Note: the PDK is modified. The flow below ran on ASAP7 with modified .lib files, in which the cells' delays, pin capacitances and power were randomly rescaled. The results are therefore not those of the original ASAP7. The other PDK files (.lef, .gds, wire RC) are unchanged.

--- src/rtl/alu_multicycle.sv ---
// Handshaked multi-cycle ALU: single-cycle logic ops, serial barrel shift and
// shift-add multiply, with registered result and Zero/Carry/Err flags.
module alu_multicycle #(
    parameter int W = 8
) (
    input  logic         Clk,
    input  logic         Reset_n,
    input  logic         in_valid,
    output logic         in_ready,
    input  logic [W-1:0] InputA,
    input  logic [W-1:0] InputB,
    input  logic [3:0]   OP,
    output logic         out_valid,
    input  logic         out_ready,
    output logic [W-1:0] Out,
    output logic         Zero,
    output logic         Carry,
    output logic         Err
);
    localparam int SW = $clog2(W);

    typedef enum logic [1:0] {IDLE, BUSY, DONE} state_t;
    typedef enum logic [3:0] {
        OP_XOR = 4'd0, OP_RXOR = 4'd1, OP_OR  = 4'd2, OP_BEQ = 4'd3,
        OP_AND = 4'd4, OP_MA   = 4'd5, OP_BS  = 4'd6, OP_ADD = 4'd7,
        OP_SUB = 4'd8, OP_MUL  = 4'd9
    } opcode_t;

    state_t          state;
    logic [SW-1:0]   cnt;
    logic [2*W-1:0]  acc;
    logic [2*W-1:0]  mcand;
    logic [W-1:0]    mplier;
    logic            is_mul;
    logic            dir_q;

    logic            accept;
    logic [SW-1:0]   shamt;
    logic            dir;
    logic [W-1:0]    a_sh1;
    logic [W:0]      sum;
    logic            multi;
    logic [W-1:0]    res;
    logic            res_zero;
    logic            res_carry;
    logic            res_err;
    logic [2*W-1:0]  mul_next;
    logic [W-1:0]    sh_next;

    assign in_ready  = Reset_n && (state == IDLE || (state == DONE && out_ready));
    assign out_valid = (state == DONE);
    assign accept    = in_valid && in_ready;

    always_comb begin
        shamt     = InputB[SW-1:0];
        dir       = InputB[SW];
        a_sh1     = dir ? (InputA >> 1) : (InputA << 1);
        sum       = {1'b0, InputA} + {1'b0, InputB};
        multi     = (OP == OP_MUL) || (OP == OP_BS && shamt > SW'(1));
        res       = '0;
        res_carry = 1'b0;
        res_err   = 1'b0;
        case (OP)
            OP_XOR:  res = InputA ^ InputB;
            OP_RXOR: res[0] = ^InputB;
            OP_OR:   res = InputA | InputB;
            OP_BEQ:  res = '0;
            OP_AND:  res = InputA & InputB;
            OP_MA:   res = '0;
            OP_BS:   res = (shamt == '0) ? InputA : a_sh1;
            OP_ADD: begin
                res       = sum[W-1:0];
                res_carry = sum[W];
            end
            OP_SUB: begin
                res       = InputA - InputB;
                res_carry = (InputA >= InputB);
            end
            OP_MUL:  res = '0;
            default: res_err = 1'b1;
        endcase
        res_zero = (OP == OP_BEQ) ? (InputA == InputB) : (res == '0);
    end

    // One multiply iteration / one 1-bit shift per BUSY edge.
    always_comb begin
        mul_next = acc + (mplier[0] ? mcand : '0);
        sh_next  = dir_q ? (acc[W-1:0] >> 1) : (acc[W-1:0] << 1);
    end

    always_ff @(posedge Clk or negedge Reset_n) begin
        if (!Reset_n) begin
            state  <= IDLE;
            cnt    <= '0;
            acc    <= '0;
            mcand  <= '0;
            mplier <= '0;
            is_mul <= 1'b0;
            dir_q  <= 1'b0;
            Out    <= '0;
            Zero   <= 1'b0;
            Carry  <= 1'b0;
            Err    <= 1'b0;
        end else begin
            case (state)
                IDLE, DONE: begin
                    if (accept) begin
                        if (multi) begin
                            // The accepting edge already performs the first step.
                            state  <= BUSY;
                            is_mul <= (OP == OP_MUL);
                            dir_q  <= dir;
                            if (OP == OP_MUL) begin
                                acc    <= InputB[0] ? {{W{1'b0}}, InputA} : '0;
                                mcand  <= {{W{1'b0}}, InputA} << 1;
                                mplier <= InputB >> 1;
                                cnt    <= SW'(W - 1);
                            end else begin
                                acc    <= {{W{1'b0}}, a_sh1};
                                cnt    <= shamt - SW'(1);
                            end
                        end else begin
                            state <= DONE;
                            Out   <= res;
                            Zero  <= res_zero;
                            Carry <= res_carry;
                            Err   <= res_err;
                        end
                    end else if (state == DONE && out_ready) begin
                        state <= IDLE;
                    end
                end
                BUSY: begin
                    if (is_mul) begin
                        acc    <= mul_next;
                        mcand  <= mcand << 1;
                        mplier <= mplier >> 1;
                    end else begin
                        acc <= {{W{1'b0}}, sh_next};
                    end
                    if (cnt == SW'(1)) begin
                        state <= DONE;
                        Err   <= 1'b0;
                        if (is_mul) begin
                            Out   <= mul_next[W-1:0];
                            Zero  <= (mul_next[W-1:0] == '0);
                            Carry <= |mul_next[2*W-1:W];
                        end else begin
                            Out   <= sh_next;
                            Zero  <= (sh_next == '0);
                            Carry <= 1'b0;
                        end
                    end else begin
                        cnt <= cnt - SW'(1);
                    end
                end
                default: state <= IDLE;
            endcase
        end
    end
endmodule

--- config.mk ---
export PLATFORM = asap7
export DESIGN_NAME = alu_multicycle
export DESIGN_NICKNAME = d
export VERILOG_FILES = /design/src/rtl/alu_multicycle.sv
export SDC_FILE = /design/constraint.sdc
export NUM_CORES = 1
export LEC_CHECK = 0
export ABC_AREA = 1
export BUFFER_PORTS_ARGS = -buffer_cell BUFx2_ASAP7_75t_R
export CELL_PAD_IN_SITES_DETAIL_PLACEMENT = 0
export CELL_PAD_IN_SITES_GLOBAL_PLACEMENT = 1
export CORE_ASPECT_RATIO = 0.75
export CORE_MARGIN = 2
export CORE_UTILIZATION = 49
export CORNER = TC
export DETAILED_ROUTE_END_ITERATION = 10
export GPL_TIMING_DRIVEN = 0
export PLACE_DENSITY_LB_ADDON = 0.1
export SLEW_MARGIN = 15
export SYNTH_ARGS = -nofsm -noshare
export SYNTH_HDL_FRONTEND = slang
export SYNTH_SLANG_ARGS = --single-unit
export TC_NLDM_LIB_FILES = /design/modified/asap7sc7p5t_AO_RVT_TT_nldm_211120.lib /design/modified/asap7sc7p5t_INVBUF_RVT_TT_nldm_220122.lib /design/modified/asap7sc7p5t_OA_RVT_TT_nldm_211120.lib /design/modified/asap7sc7p5t_SIMPLE_RVT_TT_nldm_211120.lib /design/modified/asap7sc7p5t_SEQ_RVT_TT_nldm_220123.lib
--- constraint.sdc ---
# times in ps, capacitances in fF
create_clock -name Clk -period 382 [get_ports Clk]
set_input_delay 76.4 -clock Clk [delete_from_list [all_inputs] [get_ports Clk]]
set_output_delay 76.4 -clock Clk [all_outputs]
set_load 1 [all_outputs]
--- asap7_excerpts/config.mk ---
# Excerpt of asap7/config.mk
# A value set with ?= is a default, which the design's own settings replace.
export DONT_USE_CELLS          = *x1p*_ASAP7* *xp*_ASAP7*
export DONT_USE_CELLS          += SDF* ICG*
export MIN_ROUTING_LAYER       ?= M2
export MIN_CLK_ROUTING_LAYER   ?= M4
export MAX_ROUTING_LAYER       ?= M7
--- asap7_excerpts/tech.lef ---
# Excerpt of asap7/lef/asap7_tech_1x_201209.lef
LAYER M2
  TYPE ROUTING ;
  DIRECTION HORIZONTAL ;
  WIDTH 0.018 ;
  PITCH 0.045 0.036 ;
END M2
LAYER M3
  TYPE ROUTING ;
  DIRECTION VERTICAL ;
  PITCH 0.036 ;
  WIDTH 0.018 ;
END M3
LAYER M4
  TYPE ROUTING ;
  DIRECTION HORIZONTAL ;
  PITCH 0.048 ;
  WIDTH 0.024 ;
END M4
LAYER M5
  TYPE ROUTING ;
  DIRECTION VERTICAL ;
  PITCH 0.048 ;
  WIDTH 0.024 ;
END M5
LAYER M6
  TYPE ROUTING ;
  DIRECTION HORIZONTAL ;
  PITCH 0.064 ;
  WIDTH 0.032 ;
END M6
LAYER M7
  TYPE ROUTING ;
  DIRECTION VERTICAL ;
  PITCH 0.064 ;
  WIDTH 0.032 ;
  TYPE ROUTING ;
  DIRECTION VERTICAL ;
END M7
# Excerpt of asap7/lef/asap7sc7p5t_28_R_1x_220121a.lef
SITE asap7sc7p5t
  CLASS CORE ;
  SIZE 0.054 BY 0.270 ;
END asap7sc7p5t
--- asap7_excerpts/setRC.tcl ---
# Excerpt of asap7/setRC.tcl
# Resistance in kohm and capacitance in fF, per um of wire. Final timing uses extracted values instead.
set_layer_rc -layer M2 -resistance 4.62311E-02 -capacitance 1.84542E-01
set_layer_rc -layer M3 -resistance 3.63251E-02 -capacitance 1.53955E-01
set_layer_rc -layer M4 -resistance 2.03083E-02 -capacitance 1.89434E-01
set_layer_rc -layer M5 -resistance 1.93005E-02 -capacitance 1.71593E-01
set_layer_rc -layer M6 -resistance 1.18619E-02 -capacitance 1.76146E-01
set_layer_rc -layer M7 -resistance 1.25311E-02 -capacitance 1.47030E-01
set_wire_rc -signal -resistance 3.23151E-02 -capacitance 1.73323E-01
set_wire_rc -clock -resistance 5.13971E-02 -capacitance 1.44549E-01
--- asap7_excerpts/modified/cells.lib ---
/* modified .lib: these are not the original PDK's values */
/* Excerpt of the modified library that the flow read. It holds, for a selection of cell families,
   the type with the most total area after synthesis of the first run. Some cells of the worst setup
   path after synthesis of the first run are included. Some of that path's arcs have their delay
   table, with only the index points near the path's slews and loads. Of an arc's conditions, only
   those that set its delay on the path are kept. Further tables are examples, with their first few
   index points only. Units and nominal conditions, the same in each file, are given once.
   Everything else is left out. */
/* /design/modified/asap7sc7p5t_AO_RVT_TT_nldm_211120.lib (modified) */
library (asap7sc7p5t_AO_RVT_TT_nldm_211120) {
  delay_model : table_lookup;
  capacitive_load_unit (1,ff);
  leakage_power_unit : "1pW";
  time_unit : "1ps";
  voltage_unit : "1V";
  nom_voltage : 0.7;
  lu_table_template (delay_template_7x7_x1) {
    variable_1 : input_net_transition;
    variable_2 : total_output_net_capacitance;
  }
  cell (AO21x1_ASAP7_75t_R) {
    area : 0.08748;
    leakage_power () {
      value : 132.253;
    }
    pin (Y) {
      direction : output;
      function : "(A1 * A2) + (B)";
      max_capacitance : 46.08;
    }
    pin (A1) {
      direction : input;
      capacitance : 0.583826;
      rise_capacitance : 0.583826;
      fall_capacitance : 0.574853;
    }
    pin (A2) {
      direction : input;
      capacitance : 0.598521;
      rise_capacitance : 0.598521;
      fall_capacitance : 0.59809;
    }
    pin (B) {
      direction : input;
      capacitance : 0.599274;
      rise_capacitance : 0.592735;
      fall_capacitance : 0.599274;
    }
  }
  cell (AOI21x1_ASAP7_75t_R) {
    area : 0.11664;
    pin (Y) {
      direction : output;
      function : "(!A1 * !B) + (!A2 * !B)";
      max_capacitance : 23.04;
      timing () {
        related_pin : "A2";
        timing_sense : negative_unate;
        timing_type : combinational;
        cell_rise (delay_template_7x7_x1) {
          index_1 ("10, 20");
          index_2 ("0.36, 0.72, 1.44");
          values ( \
            "8.3681, 9.53225, 11.8807", \
            "10.2247, 11.5754, 14.0792" \
          );
        }
      }
    }
    pin (A1) {
      direction : input;
      capacitance : 1.16815;
      rise_capacitance : 1.15377;
      fall_capacitance : 1.16815;
    }
    pin (A2) {
      direction : input;
      capacitance : 1.01145;
      rise_capacitance : 1.01145;
      fall_capacitance : 1.01059;
    }
    pin (B) {
      direction : input;
      capacitance : 1.19109;
      rise_capacitance : 1.19109;
      fall_capacitance : 1.18902;
    }
  }
}
/* /design/modified/asap7sc7p5t_INVBUF_RVT_TT_nldm_220122.lib (modified) */
library (asap7sc7p5t_INVBUF_RVT_TT_nldm_211120) {
  lu_table_template (delay_template_7x7_x1) {
    variable_1 : input_net_transition;
    variable_2 : total_output_net_capacitance;
  }
  power_lut_template (power_template_7x7_x1) {
    variable_1 : input_transition_time;
    variable_2 : total_output_net_capacitance;
  }
  cell (BUFx2_ASAP7_75t_R) {
    area : 0.0729;
    leakage_power () {
      value : 237.381;
    }
    pin (Y) {
      direction : output;
      function : "A";
      max_capacitance : 92.16;
    }
    pin (A) {
      direction : input;
      capacitance : 0.673192;
      rise_capacitance : 0.673192;
      fall_capacitance : 0.67313;
    }
  }
  cell (BUFx3_ASAP7_75t_R) {
    area : 0.08748;
    pin (Y) {
      direction : output;
      function : "A";
      max_capacitance : 92.16;
      timing () {
        related_pin : "A";
        timing_sense : positive_unate;
        timing_type : combinational;
        cell_fall (delay_template_7x7_x1) {
          index_1 ("5, 10");
          index_2 ("2.88, 5.76, 11.52, 23.04");
          values ( \
            "13.2067, 15.8378, 20.4928, 29.3754", \
            "14.3965, 17.0265, 21.6973, 30.5855" \
          );
        }
      }
    }
    pin (A) {
      direction : input;
      capacitance : 0.793283;
      rise_capacitance : 0.793283;
      fall_capacitance : 0.793253;
    }
  }
  cell (INVx1_ASAP7_75t_R) {
    area : 0.04374;
    leakage_power () {
      value : 60.879;
    }
    pin (Y) {
      direction : output;
      function : "!A";
      max_capacitance : 46.08;
      internal_power () {
        related_pin : "A";
        rise_power (power_template_7x7_x1) {
          index_1 ("5, 10");
          index_2 ("0.72, 1.44");
          values ( \
            "0.150754, 0.154699", \
            "0.144134, 0.147855" \
          );
        }
      }
    }
    pin (A) {
      direction : input;
      capacitance : 0.712917;
      rise_capacitance : 0.712917;
      fall_capacitance : 0.712594;
    }
  }
  cell (INVx2_ASAP7_75t_R) {
    area : 0.05832;
    pin (Y) {
      direction : output;
      function : "!A";
      max_capacitance : 92.16;
      timing () {
        related_pin : "A";
        timing_sense : negative_unate;
        timing_type : combinational;
        cell_rise (delay_template_7x7_x1) {
          index_1 ("10, 20");
          index_2 ("1.44, 2.88");
          values ( \
            "4.88482, 6.60057", \
            "6.53171, 8.74333" \
          );
        }
      }
    }
    pin (A) {
      direction : input;
      capacitance : 1.37173;
      rise_capacitance : 1.37173;
      fall_capacitance : 1.37035;
    }
  }
}
/* /design/modified/asap7sc7p5t_OA_RVT_TT_nldm_211120.lib (modified) */
library (asap7sc7p5t_OA_RVT_TT_nldm_211120) {
  lu_table_template (delay_template_7x7_x1) {
    variable_1 : input_net_transition;
    variable_2 : total_output_net_capacitance;
  }
  cell (OAI21x1_ASAP7_75t_R) {
    area : 0.11664;
    leakage_power () {
      value : 242.347;
    }
    pin (Y) {
      direction : output;
      function : "(!A1 * !A2) + (!B)";
      max_capacitance : 46.08;
      timing () {
        related_pin : "A2";
        timing_sense : negative_unate;
        timing_type : combinational;
        cell_fall (delay_template_7x7_x1) {
          index_1 ("10, 20, 40");
          index_2 ("0.72, 1.44");
          values ( \
            "6.77128, 8.33085", \
            "8.22813, 9.98859", \
            "10.406, 12.5326" \
          );
        }
      }
    }
    pin (A1) {
      direction : input;
      capacitance : 1.47949;
      rise_capacitance : 1.47949;
      fall_capacitance : 1.45908;
    }
    pin (A2) {
      direction : input;
      capacitance : 1.26682;
      rise_capacitance : 1.26682;
      fall_capacitance : 1.26672;
    }
    pin (B) {
      direction : input;
      capacitance : 1.66342;
      rise_capacitance : 1.66057;
      fall_capacitance : 1.66342;
    }
  }
}
/* /design/modified/asap7sc7p5t_SIMPLE_RVT_TT_nldm_211120.lib (modified) */
library (asap7sc7p5t_SIMPLE_RVT_TT_nldm_211120) {
  lu_table_template (delay_template_7x7_x1) {
    variable_1 : input_net_transition;
    variable_2 : total_output_net_capacitance;
  }
  power_lut_template (power_template_7x7_x1) {
    variable_1 : input_transition_time;
    variable_2 : total_output_net_capacitance;
  }
  cell (AND3x1_ASAP7_75t_R) {
    area : 0.08748;
    leakage_power () {
      value : 90.684;
    }
    pin (Y) {
      direction : output;
      function : "(A * B * C)";
      max_capacitance : 46.08;
    }
    pin (A) {
      direction : input;
      capacitance : 0.690013;
      rise_capacitance : 0.689249;
      fall_capacitance : 0.690013;
    }
    pin (B) {
      direction : input;
      capacitance : 0.647028;
      rise_capacitance : 0.647028;
      fall_capacitance : 0.633088;
    }
    pin (C) {
      direction : input;
      capacitance : 0.646179;
      rise_capacitance : 0.646179;
      fall_capacitance : 0.630954;
    }
  }
  cell (AND4x1_ASAP7_75t_R) {
    area : 0.10206;
    pin (Y) {
      direction : output;
      function : "(A * B * C * D)";
      max_capacitance : 46.08;
      timing () {
        related_pin : "A";
        timing_sense : positive_unate;
        timing_type : combinational;
        cell_rise (delay_template_7x7_x1) {
          index_1 ("5, 10");
          index_2 ("0.72, 1.44, 2.88");
          values ( \
            "19.2838, 22.3043, 27.4155", \
            "20.1103, 23.1566, 28.2302" \
          );
        }
      }
    }
    pin (A) {
      direction : input;
      capacitance : 0.695705;
      rise_capacitance : 0.694352;
      fall_capacitance : 0.695705;
    }
    pin (B) {
      direction : input;
      capacitance : 0.64645;
      rise_capacitance : 0.64645;
      fall_capacitance : 0.633168;
    }
    pin (C) {
      direction : input;
      capacitance : 0.642686;
      rise_capacitance : 0.642686;
      fall_capacitance : 0.627225;
    }
    pin (D) {
      direction : input;
      capacitance : 0.664301;
      rise_capacitance : 0.664301;
      fall_capacitance : 0.649118;
    }
  }
  cell (FAx1_ASAP7_75t_R) {
    area : 0.20412;
    leakage_power () {
      value : 294.943;
    }
    pin (CON) {
      direction : output;
      function : "(!A * !B) + (!A * !CI) + (!B * !CI)";
      max_capacitance : 46.08;
      timing () {
        related_pin : "CI";
        timing_sense : negative_unate;
        timing_type : combinational;
        when : "(!A * B)";
        cell_rise (delay_template_7x7_x1) {
          index_1 ("5, 10, 20");
          index_2 ("1.44, 2.88");
          values ( \
            "22.6537, 33.2753", \
            "24.0662, 34.6965", \
            "26.954, 37.5699" \
          );
        }
      }
    }
    pin (SN) {
      direction : output;
      function : "(A * B * !CI) + (A * !B * CI) + (!A * B * CI) + (!A * !B * !CI)";
      max_capacitance : 46.08;
    }
    pin (A) {
      direction : input;
      capacitance : 2.48467;
      rise_capacitance : 2.47967;
      fall_capacitance : 2.48467;
    }
    pin (B) {
      direction : input;
      capacitance : 2.71553;
      rise_capacitance : 2.71437;
      fall_capacitance : 2.71553;
    }
    pin (CI) {
      direction : input;
      capacitance : 2.03247;
      rise_capacitance : 2.02953;
      fall_capacitance : 2.03247;
    }
  }
  cell (NAND2x1_ASAP7_75t_R) {
    area : 0.08748;
    leakage_power () {
      value : 147.802;
    }
    pin (Y) {
      direction : output;
      function : "(!A) + (!B)";
      max_capacitance : 46.08;
      timing () {
        related_pin : "A";
        timing_sense : negative_unate;
        timing_type : combinational;
        cell_rise (delay_template_7x7_x1) {
          index_1 ("5, 10, 20");
          index_2 ("0.72, 1.44");
          values ( \
            "10.6884, 13.7415", \
            "12.4553, 15.6086", \
            "16.2232, 19.3171" \
          );
        }
      }
    }
    pin (A) {
      direction : input;
      capacitance : 1.28724;
      rise_capacitance : 1.28724;
      fall_capacitance : 1.24016;
    }
    pin (B) {
      direction : input;
      capacitance : 1.28743;
      rise_capacitance : 1.2855;
      fall_capacitance : 1.28743;
    }
  }
  cell (NOR2x1_ASAP7_75t_R) {
    area : 0.08748;
    leakage_power () {
      value : 82.8834;
    }
    pin (Y) {
      direction : output;
      function : "(!A * !B)";
      max_capacitance : 46.08;
      timing () {
        related_pin : "B";
        timing_sense : negative_unate;
        timing_type : combinational;
        cell_fall (delay_template_7x7_x1) {
          index_1 ("5, 10");
          index_2 ("1.44, 2.88");
          values ( \
            "8.34448, 12.353", \
            "9.69503, 13.8136" \
          );
        }
      }
      internal_power () {
        related_pin : "B";
        rise_power (power_template_7x7_x1) {
          index_1 ("5, 10");
          index_2 ("0.72, 1.44");
          values ( \
            "0.187026, 0.190692", \
            "0.181097, 0.186737" \
          );
        }
      }
    }
    pin (A) {
      direction : input;
      capacitance : 1.28174;
      rise_capacitance : 1.23359;
      fall_capacitance : 1.28174;
    }
    pin (B) {
      direction : input;
      capacitance : 1.30199;
      rise_capacitance : 1.30199;
      fall_capacitance : 1.29883;
    }
  }
  cell (OR3x1_ASAP7_75t_R) {
    area : 0.08748;
    leakage_power () {
      value : 135.338;
    }
    pin (Y) {
      direction : output;
      function : "(A) + (B) + (C)";
      max_capacitance : 46.08;
      timing () {
        related_pin : "A";
        timing_sense : positive_unate;
        timing_type : combinational;
        cell_rise (delay_template_7x7_x1) {
          index_1 ("5, 10, 20");
          index_2 ("0.72, 1.44, 2.88");
          values ( \
            "14.236, 17.5105, 23.7333", \
            "16.029, 19.2973, 25.53", \
            "19.1053, 22.3815, 28.621" \
          );
        }
      }
    }
    pin (A) {
      direction : input;
      capacitance : 0.721641;
      rise_capacitance : 0.721641;
      fall_capacitance : 0.719083;
    }
    pin (B) {
      direction : input;
      capacitance : 0.674736;
      rise_capacitance : 0.660926;
      fall_capacitance : 0.674736;
    }
    pin (C) {
      direction : input;
      capacitance : 0.675085;
      rise_capacitance : 0.659987;
      fall_capacitance : 0.675085;
    }
  }
  cell (TIEHIx1_ASAP7_75t_R) {
    area : 0.04374;
    leakage_power () {
      value : 0.868065;
    }
    pin (H) {
      direction : output;
      function : "1";
    }
  }
  cell (XOR2x2_ASAP7_75t_R) {
    area : 0.16038;
    leakage_power () {
      value : 222.544;
    }
    pin (Y) {
      direction : output;
      function : "(A * !B) + (!A * B)";
      max_capacitance : 92.16;
      timing () {
        related_pin : "A";
        timing_sense : positive_unate;
        timing_type : combinational;
        when : "!B";
        cell_rise (delay_template_7x7_x1) {
          index_1 ("5, 10");
          index_2 ("1.44, 2.88");
          values ( \
            "12.9905, 15.1936", \
            "13.6708, 15.8724" \
          );
        }
      }
    }
    pin (A) {
      direction : input;
      capacitance : 0.939254;
      rise_capacitance : 0.85593;
      fall_capacitance : 0.939254;
    }
    pin (B) {
      direction : input;
      capacitance : 0.991472;
      rise_capacitance : 0.991472;
      fall_capacitance : 0.983624;
    }
  }
}
/* /design/modified/asap7sc7p5t_SEQ_RVT_TT_nldm_220123.lib (modified) */
library (asap7sc7p5t_SEQ_RVT_TT_nldm_220123) {
  lu_table_template (delay_template_7x7) {
    variable_1 : input_net_transition;
    variable_2 : total_output_net_capacitance;
  }
  power_lut_template (passive_power_template_7x1) {
    variable_1 : input_transition_time;
  }
  cell (DFFASRHQNx1_ASAP7_75t_R) {
    area : 0.37908;
    leakage_power () {
      value : 496.315;
    }
    pin (QN) {
      direction : output;
      function : "IQN";
      max_capacitance : 46.08;
      timing () {
        related_pin : "CLK";
        timing_sense : non_unate;
        timing_type : rising_edge;
        cell_rise (delay_template_7x7) {
          index_1 ("5, 10, 20");
          index_2 ("0.72, 1.44");
          values ( \
            "46.6703, 51.3901", \
            "48.2397, 52.958", \
            "51.2932, 56.0272" \
          );
        }
      }
    }
    pin (CLK) {
      direction : input;
      capacitance : 0.569366;
      rise_capacitance : 0.569366;
      fall_capacitance : 0.567148;
      internal_power () {
        when : "(!D * !RESETN * !SETN * !QN)";
        rise_power (passive_power_template_7x1) {
          index_1 ("5, 10, 20");
          values ( \
            "0.259004, 0.256185, 0.251451" \
          );
        }
      }
    }
    pin (D) {
      direction : input;
      capacitance : 0.690865;
      rise_capacitance : 0.690865;
      fall_capacitance : 0.687269;
    }
    pin (RESETN) {
      direction : input;
      capacitance : 0.909942;
      rise_capacitance : 0.909942;
      fall_capacitance : 0.906909;
    }
    pin (SETN) {
      direction : input;
      capacitance : 1.32772;
      rise_capacitance : 1.32501;
      fall_capacitance : 1.32772;
    }
    ff (IQN,IQNN) {
      clear : "!SETN";
      clocked_on : "CLK";
      next_state : "!D";
      preset : "!RESETN";
    }
  }
}
Results with the modified .lib:
# ---- Cells and area after synthesis of the first run, for the excerpt's cell types
# cell_type count total_area_um2
set synth_cell_usage {}
lappend synth_cell_usage {DFFASRHQNx1 56 21.228}
lappend synth_cell_usage {INVx1 138 6.036}
lappend synth_cell_usage {NOR2x1 68 5.949}
lappend synth_cell_usage {AO21x1 66 5.774}
lappend synth_cell_usage {AOI21x1 47 5.482}
lappend synth_cell_usage {OAI21x1 44 5.132}
lappend synth_cell_usage {AND3x1 55 4.811}
lappend synth_cell_usage {XOR2x2 28 4.491}
lappend synth_cell_usage {NAND2x1 21 1.837}
lappend synth_cell_usage {BUFx2 22 1.604}
lappend synth_cell_usage {FAx1 3 0.612}
lappend synth_cell_usage {INVx2 9 0.525}
lappend synth_cell_usage {AND4x1 4 0.408}
lappend synth_cell_usage {BUFx3 3 0.262}
lappend synth_cell_usage {OR3x1 2 0.175}
lappend synth_cell_usage {TIEHIx1 1 0.044}
lappend synth_cell_usage {{other types (27)} 197 23.707}
lappend synth_cell_usage {{all cells} 764 88.078}

# ---- Worst setup path after synthesis of the first run, arc by arc
# Ideal clock, no wire load.
dict set report synth_launch {
  kind {input to register}
  port_arrival_ps 76.4
}
# cell_type arc edge_in_out in_slew_ps load_fF arc_delay_ps
set synth_arcs {}
lappend synth_arcs {BUFx3 A->Y fall->fall 0.0 9.30 17.5}
lappend synth_arcs {INVx2 A->Y fall->rise 17.6 2.72 8.0}
lappend synth_arcs {NOR2x1 B->Y rise->fall 9.4 2.03 11.2}
lappend synth_arcs {FAx1 CI->CON fall->rise 15.7 1.95 29.5}
lappend synth_arcs {INVx1 A->Y rise->fall 50.0 2.03 13.2}
lappend synth_arcs {FAx1 CI->CON fall->rise 14.7 1.63 26.9}
lappend synth_arcs {FAx1 CON->SN rise->fall 45.7 0.63 17.2}
lappend synth_arcs {AND3x1 B->Y fall->fall 24.5 0.71 15.3}
lappend synth_arcs {INVx1 A->Y fall->rise 6.3 0.69 4.3}
lappend synth_arcs {AND4x1 A->Y rise->rise 5.2 0.62 18.9}
lappend synth_arcs {AND2x2 B->Y rise->rise 10.1 1.92 16.2}
lappend synth_arcs {AND2x2 B->Y rise->rise 10.1 0.69 14.0}
lappend synth_arcs {AND4x1 A->Y rise->rise 6.4 0.69 19.4}
lappend synth_arcs {AND3x1 A->Y rise->rise 10.5 1.27 19.2}
lappend synth_arcs {OAI21x1 A2->Y rise->fall 12.7 1.01 7.8}
lappend synth_arcs {AOI21x1 A2->Y fall->rise 13.1 0.69 10.1}
dict set report synth_path_end {
  arrival_ps 324.9
  required_time_ps 362.7
  setup_slack_ps 37.8
}

Results with the modified .lib:
==> impl_metrics.toml, run 1 <==
[run_status]
status = "finished, final reports clean"

[clock_tree]
clk_latency_ps = 45
clk_path_buf_depth = 2
postCtsSetupBuffers = 0
htree_levels = 2
cts_resized = 0
clock_sinks = 56
numCtsBuffers = 5
postCtsHoldBufs = 0
cts_tree = "done"
root_buffer = "BUFx4"
clk_pin_slew_ps = 27

[routing]
wl_per_cell_um = 2.353
drt_iter0_drc = 156
drt_pass1_iterations = 4
wirelength_mm = 2.212
vias = 7175
ant_nets = 0
route.detailed.drc = 0
viasPerCell = 7.633

[timing]
holdWs_ps = 48.77
worst_slew_pin_slew_ps = 217.6
fmax_mhz = 2721
rsz0062_at_grt = "no"
maxSlewHeadroom_pct = 32.00
setup_violations = 0
skew_ps = 4.183
min_period_ps = 367.5
slew_viol_final = 0
hold_viol = 0
timing.final.crit_share_pct = 96.19

[power]
p_sw_uw = 517.2
power.density_nw_per_um2 = 11790
seqPwrFrac_pct = 25.7
p_sw_share_pct = 45.50
power_uw = 1137
ir_drop_uv = 7072
p_leak_uw = 0.1019
power_frac_clock_pct = 12.2
p_comb_share_pct = 62.1
p_int_uw = 619.3

[critical_path]
rrSetupSlack_ps = 96
reg2reg_depth = 14
setup.worst_path.start_class = "input port"
timing.critical_path.arrival_ps = 397
r2r-end = "Carry$_DFFE_PN0P_"
required_ps = 411
crit_type = "input port to flop"
crit_fanout = 57
r2r_start = "mplier[0]$_DFFE_PN0P_"
end_kind = "flop"

[grt]
grt_max_degree = 58
grt_pass1_wl_mm = 3.405
grtUsageTotal_pct = 8.590
grt_overflow = 0
grt_pass1_vias = 6110

[min_path]
holdCritStartpoint = "InputB[7]"
hold_depth = 3
min_path_type = "input port to flop"
hold_end = "mplier[6]$_DFFE_PN0P_"

[logic_synthesis]
async_flop_share_pct = 100.0
synth_seq_area_share_pct = 24.10
synthAdderAreaFrac_pct = 0.6952
ys_dominant_reg_cell = "DFFASRHQNx1"
synth_comb_area_leader = "compound AO/OA/AOI/OAI gates"
synth_xor_area_share_pct = 7.482
synthDistinctLibCells = 43
ys_ff_latch = 56
syn_area_um2 = 88.08
synth_compound_area_share_pct = 31.48
yosysWarnings = 1
syn_avg_cell_area_um2 = 0.1153
synthSimpleGateAreaFrac_pct = 24.93
syn_inst = 764

[floorplanning]
die_area_um2 = 304.1
io_pins = 37
row_count = 42
die_height_um = 15.61
core-area_um2 = 174.5
start_util_pct = 50.47
die_x_um = 19.48

[layout]
fin_util_pct = 55.24
n_fill_cell = 994
area_delta_synth_final_pct = 9.452
diodes = 0
drive_gt1_share_pct = 30.61
layout.nets = 882
stdcell_count = 940

[placed_design]
portBuffers = 29
hpwl_mm = 1.815
place.gp.congestion = 0.6315
dp_cells = 932

[job]
timing.max_cap.violations = 0
logic make-up (layout without fill, tap and decap cells):
logic type                 count (synthesis)  in the layout
xor gates and xnor gates                  41             41
DFF                                       56             56
AOI/OAI and AO/OA                        249            249
buffers and inverters                    182            219
and+or+nand+nor                          232            232
other                                      1             56
adders and majority gates                  3              3
power by group through the flow:
stage          clock (µW)  sequential (µW)  combinational (µW)
2_1_floorplan           0              287                 617
3_3_place_gp            0              295                 699
3_5_place_dp            0              296                 703
4_1_cts               140              291                 704
5_1_grt               146              296                 735
6_report              139              292                 706
metrics by stage:
stage                     setup WS [ps]  TNS [ps]  area [µm²]
after floorplan                   37.78         0       90.48
after global placement           -25.06    -417.6       95.05
after detailed placement         -26.03    -465.8       95.05
after CTS                         20.87         0       96.40
after global routing              2.702         0       96.40
final                             14.55         0       96.40
layout by cell type (no fill, tap or decap), types with 2 or more instances in the layout:
cell,Yosys,final
INVx1,138,138
NOR2x1,68,68
AO21x1,66,66
DFFASRHQNx1,56,56
TIEHIx1,1,56
AND3x1,55,55
AND2x2,53,53
BUFx2,22,51
AOI21x1,47,47
OAI21x1,44,44
OA21x2,41,41
XOR2x2,28,28
NAND2x1,21,21
XNOR2x2,12,12
OAI22x1,10,10
INVx2,9,9
OA211x2,9,9
NOR2x2,7,7
AOI22x1,7,7
AO32x1,7,7
AND2x4,6,6
AO22x2,6,6
OA22x2,5,5
BUFx4,0,5
NAND2x2,4,4
AND3x2,4,4
AND3x4,4,4
AND4x1,4,4
BUFx3,3,3
BUFx4f,3,3
AOI221x1,3,3
FAx1,3,3
INVx5,2,2
BUFx6f,2,2
BUFx12f,2,2
OR3x1,2,2
AOI211x1,2,2
AND5x1,2,2
synth_stat cells (12+ instances only):
cell / number / share of area, %
XNOR2x2: 12 / 2.2
NAND2x1: 21 / 2.1
AO21x1: 66 / 6.6
AND2x2: 53 / 5.3
OA21x2: 41 / 4.8
AOI21x1: 47 / 6.2
NOR2x1: 68 / 6.8
INVx1: 138 / 6.9
AND3x1: 55 / 5.5
DFFASRHQNx1: 56 / 24
BUFx2: 22 / 1.8
XOR2x2: 28 / 5.1
OAI21x1: 44 / 5.8
metal layers:
metal  GRT usage [%]  part of all wire (%)  routed length (µm)  vias up
M1                 -                     -                   -     2619
M2             24.81                    47                1032     4057
M3             14.08                    41                 905      481
M4             2.434                    12                 259       18
M5            0.6325                  0.68                  15        0
M6                 0                     0                   0        0
M7                 0                     0                   0        -
worst max path at each step:
stage,startpoint,end,cells after the start
after floorplan,InputB[0],Zero$_DFFE_PN0P_,15
after global placement,Reset_n,mcand[14]$_DFFE_PN0P_,10
after detailed placement,Reset_n,mcand[14]$_DFFE_PN0P_,10
after CTS,Reset_n,mcand[14]$_DFFE_PN0P_,10
after global routing,Reset_n,mcand[13]$_DFFE_PN0P_,10
final,Reset_n,mcand[11]$_DFFE_PN0P_,10
final cells by class:
type	instances	area (µm²)	share of cell area (%)
multi-input cells	525	56.89	59.01
plain buffers	32	3.033	3.146
tie cells	56	2.449	2.541
clock buffers	7	1.035	1.074
repair buffers	29	2.114	2.193
inverters	150	6.882	7.139
well taps	84	2.449	2.541
clock inverters	1	0.3208	0.3327
flip-flops and latches	56	21.23	22.02
registers in the layout, indices dropped and copies added (netlist names):
| signal | count |
|---|---|
| acc | 16 |
| mcand | 15 |
| Err | 1 |
| is_mul | 1 |
| Out | 8 |
| mplier | 7 |
| state | 2 |
| dir_q | 1 |
| Carry | 1 |
| cnt | 3 |
| Zero | 1 |
critical path, stage by stage:
cell and delay (ps):
BUFx2 70, OA211x2 67, AND2x2 22, NAND2x2 29
AND2x4 26, INVx5 8, AND2x4 20, INVx5 11
BUFx4f 20, AO22x2 20
Note: power is estimated with default switching activity, not from simulation.
==> run 2: changes to the inputs <==
BUFFER_PORTS_ARGS = not set   (was -buffer_cell BUFx2_ASAP7_75t_R)
DONT_BUFFER_PORTS = 1   (was not set)
Results with the modified .lib:
==> impl_metrics.toml, run 2 (synthesis results as in run 1) <==
[timing]
fmax_mhz = 3030
timing.final.crit_share_pct = 86.40
hold_viol = 0
rsz0062_at_grt = "no"
setup_violations = 0
slew_viol_final = 0
worst_slew_pin_slew_ps = 77.92
skew_ps = 4.201
maxSlewHeadroom_pct = 75.65
fin_tns_setup_ps = 0
min_period_ps = 330.0

[critical_path]
timing.critical_path.arrival_ps = 358
setup.worst_path.start_class = "input port"
required_ps = 410
crit_fanout = 10
crit_type = "input port to flop"
end_kind = "flop"

[clock_tree]
cts_resized = 0
cts_tree = "done"
clk_latency_ps = 45
clk_pin_slew_ps = 25
postCtsHoldBufs = 0
htree_levels = 2
postCtsSetupBuffers = 0
root_buffer = "BUFx4"
numCtsBuffers = 5
clk_path_buf_depth = 2
clock_sinks = 56

[placed_design]
hpwl_mm = 1.838
portBuffers = 0
dp_cells = 903
place.gp.congestion = 0.6146

[layout]
layout_commonest_cell = "INVx1"
diodes = 0
top_regs = "acc: 16 flops, mcand: 15 flops, Out: 8 flops"
final_cell_mix = "INVx1 (138), NOR2x1 (68), AO21x1 (66)"
largest-register = "acc"
stdcell_count = 911
drive_gt1_share_pct = 28.17
area_delta_synth_final_pct = 6.770
largest_register_ff_count = 16
layout.nets = 853

[routing]
drt_iter0_drc = 191
viasPerCell = 7.663
drt_pass1_iterations = 4
route.detailed.drc = 0
vias = 6981
wirelength_mm = 2.251
wl_per_cell_um = 2.471
ant_nets = 0

[floorplanning]
die_height_um = 15.61
core-area_um2 = 174.5
io_pins = 37
die_area_um2 = 304.1
die_x_um = 19.48
row_count = 42
start_util_pct = 50.47

[job]
timing.max_cap.violations = 0

[power]
power_uw = 1108
p_leak_uw = 0.09800
power.density_nw_per_um2 = 11780
ir_drop_uv = 6374

[grt]
grt_pass1_wl_mm = 3.434
grt_pass1_vias = 6237
grt_overflow = 0
grtUsageTotal_pct = 8.721
grt_max_degree = 58

[run_status]
status = "finished, final reports clean"

[min_path]
min_path_type = "input port to asynchronous set/reset pin"
[run 2: cell type report]
type	instances	area (µm²)
buffer	32	3.033
clock inverter	1	0.07290
clock buffer	7	1.035
multi-input combinational	525	56.89
tap	84	2.449
fill	994	80.48
inverter	150	6.882
tie	56	2.449
sequential	56	21.23
[run 2: worst max-delay path, cell delays in order]
cell and delay, ps:
BUFx3 18, INVx2 9, NOR2x1 12, FAx1 37
INVx1 15, FAx1 51, AND3x1 16, INVx1 4
AND4x1 20, AND2x2 19, AND2x2 15, AND4x1 22
AND3x1 20, OAI21x1 9, AOI21x1 11
[run 2: path summary, 6_finish.rpt]
| check | startpoint | endpoint | slack (ps) | cells past startpoint |
|---|---|---|---|---|
| max | InputB[0] | Zero$_DFFE_PN0P_ | 52 | 15 |
| min | Reset_n | acc[13]$_DFFE_PN0P_ | 8 | 0 |
| max reg2reg | state[0]$_DFFE_PN0P_ | mcand[14]$_DFFE_PN0P_ | 91 | 9 |
| min reg2reg | Out[5]$_DFFE_PN0P_ | Out[5]$_DFFE_PN0P_ | 51 | 1 |
| max in group asynchronous | Reset_n | acc[3]$_DFFE_PN0P_ | 345 | 0 |
| min in group Clk | InputB[7] | mplier[6]$_DFFE_PN0P_ | 30 | 2 |
[run 2: per-layer routing]
layer  share of wire (%)  routed length, µm  track usage [%]
M2                    46               1028            24.20
M6                     0                  0                0
M5                   1.5                 33           0.8960
M7                     0                  0                0
M3                    39                887            14.19
M4                    13                301            3.431
[run 2: report_power, final]
group,internal (µW),switching [µW],total [µW]
Combinational,308,374,683
Clock,66.8,68.0,135
Sequential,229,61.5,291
[run 2: stage by stage]
step	area [µm²]	util, %	setup WS (ps)	hold WS [ps]
3_5_place_dp	92.93	53.25	2.484	52.21
2_1_floorplan	90.48	-	37.78	50.16
5_1_grt	94.04	53.88	34.27	6.285
6_report	94.04	53.88	51.96	7.808
3_3_place_gp	92.93	53.25	3.136	51.53
4_1_cts	94.04	53.88	50.75	7.304
==> run 3: changes to the inputs <==
CORE_UTILIZATION = 45   (was 49)
RECOVER_POWER = 50   (was not set)
Results with the modified .lib:
==> impl_metrics.toml, run 3 (synthesis results as in run 1) <==
[timing]
setup_slack_ps = 42.88
holdWs_ps = 4.255
setup_violations = 0
min_period_ps = 339.1
rsz0062_at_grt = "no"
skew_ps = 4.814
slew_viol_final = 0
hold_viol = 0
fmax_mhz = 2949
worst_slew_pin_slew_ps = 76.30
timing.final.crit_share_pct = 88.78
fin_tns_setup_ps = 0
maxSlewHeadroom_pct = 76.16

[placed_design]
dp_slack_ps = -2.898
hpwl_mm = 1.866
place.gp.congestion = 0.6130
portBuffers = 0

[job]
timing.max_cap.violations = 0

[grt]
grtUsageTotal_pct = 8.279
grt_pass1_vias = 6046
grt_max_degree = 58
grt_overflow = 0
grt_pass1_wl_mm = 3.455

[clock_tree]
cts_tree = "done"
htree_levels = 2
clk_latency_ps = 47
clk_path_buf_depth = 2
cts_resized = 0
root_buffer = "BUFx4"
clk_pin_slew_ps = 30
clock_sinks = 56
numCtsBuffers = 5
postCtsSetupBuffers = 0
postCtsHoldBufs = 0

[routing]
drt_iter0_drc = 202
wl_per_cell_um = 2.486
vias = 6943
ant_nets = 0
drt_pass1_iterations = 4
route.detailed.drc = 0
viasPerCell = 7.588
wirelength_mm = 2.275

[power]
seqPwrFrac_pct = 26.3
p_sw_share_pct = 45.91
power.density_nw_per_um2 = 11690
p_leak_uw = 0.09765
ir_drop_uv = 3871
p_sw_uw = 505.0
p_int_uw = 594.8
p_comb_share_pct = 62.2
power_uw = 1100
power_frac_clock_pct = 11.5

[floorplanning]
start_util_pct = 46.07
die_x_um = 20.15
die_height_um = 16.12
io_pins = 37
row_count = 44
die_area_um2 = 324.8
core-area_um2 = 191.2

[critical_path]
path_cells = "BUFx3 -> INVx2 -> NOR2x1 -> FAx1 -> INVx1 -> FAx1 -> AND3x1 -> INVx1 -> AND4x1 -> AND2x2 -> AND2x2 -> AND4x1 -> AND3x1 -> OAI21x1 -> AOI21x1"
end_kind = "flop"
max_stage_delay_ps = 54
setup.worst_path.start_class = "input port"
required_ps = 411
crit_type = "input port to flop"
cp_num_buf_inv = 4
timing.critical_path.arrival_ps = 368
slowest_stage = "FAx1"
crit_fanout = 10
cp_top_family = "simple AND/OR/NAND/NOR gates"

[layout]
layout.nets = 853
n_fill_cell = 1044
fin_util_pct = 49.20
layout_commonest_cell = "INVx1"
top_regs = "acc: 16 flops, mcand: 15 flops, Out: 8 flops"
drive_gt1_share_pct = 28.17
multi_input_area_um2 = 56.89
largest_register_ff_count = 16
final_cell_mix = "INVx1 (138), NOR2x1 (68), AO21x1 (66)"
largest-register = "acc"
diodes = 0
regArea_um2 = 21.23
area_delta_synth_final_pct = 6.787

[run_status]
status = "finished, final reports clean"

[min_path]
min_path_type = "input port to asynchronous set/reset pin"
==> run 3: cell types whose count changed in the layout (fill, tap and decap cells not counted) <==
cell | before | now
BUFx2 | 22 | 23
BUFx10 | 1 | 0
INVx3 | 1 | 0
INVx5 | 2 | 3
==> run 3: metrics by stage <==
step	cell area, µm²	std cells
after global placement	93.05	907
after CTS	94.06	915
final	94.06	915
after global routing	94.06	915
after detailed placement	93.05	907
after floorplan	90.48	819
==> run 3: per-layer routing <==
layer	global-route usage [%]	up-vias	part of all wire [%]	wire length, µm
M6	0	0	0.088	2
M5	0.8563	2	1.3	30
M2	23.52	3861	46	1040
M7	0	-	0	0
M4	2.761	32	13	302
M3	13.38	486	40	900
M1	-	2562	-	-
==> run 3: path summary, 6_finish.rpt <==
kind,from,end,slack (ps),depth (start not counted)
max,InputB[0],Zero$_DFFE_PN0P_,43,15
min,Reset_n,mcand[13]$_DFFE_PN0P_,4,0
max reg2reg,state[0]$_DFFE_PN0P_,mcand[14]$_DFFE_PN0P_,93,9
min reg2reg,mplier[5]$_DFFE_PN0P_,mplier[5]$_DFFE_PN0P_,51,1
max in group asynchronous,Reset_n,cnt[0]$_DFFE_PN0P_,350,0
min in group Clk,InputA[0],mcand[1]$_DFFE_PN0P_,35,1
==> run 3: layout make-up <==
class	instances	area share, %
well taps	88	2.728
inverters	150	7.317
clock inverters	1	0.1085
clock buffers	7	0.9611
flip-flops and latches	56	22.57
multi-input cells	525	60.49
plain buffers	32	3.224
tie cells	56	2.604
==> run 3: power by group through the flow <==
stage / sequential [µW] / clock [µW] / combinational [µW]
finish: 290 / 126 / 684
global route: 295 / 134 / 713
CTS: 290 / 128 / 683
detailed placement: 295 / 0 / 681
global placement: 293 / 0 / 677
floorplan: 287 / 0 / 617
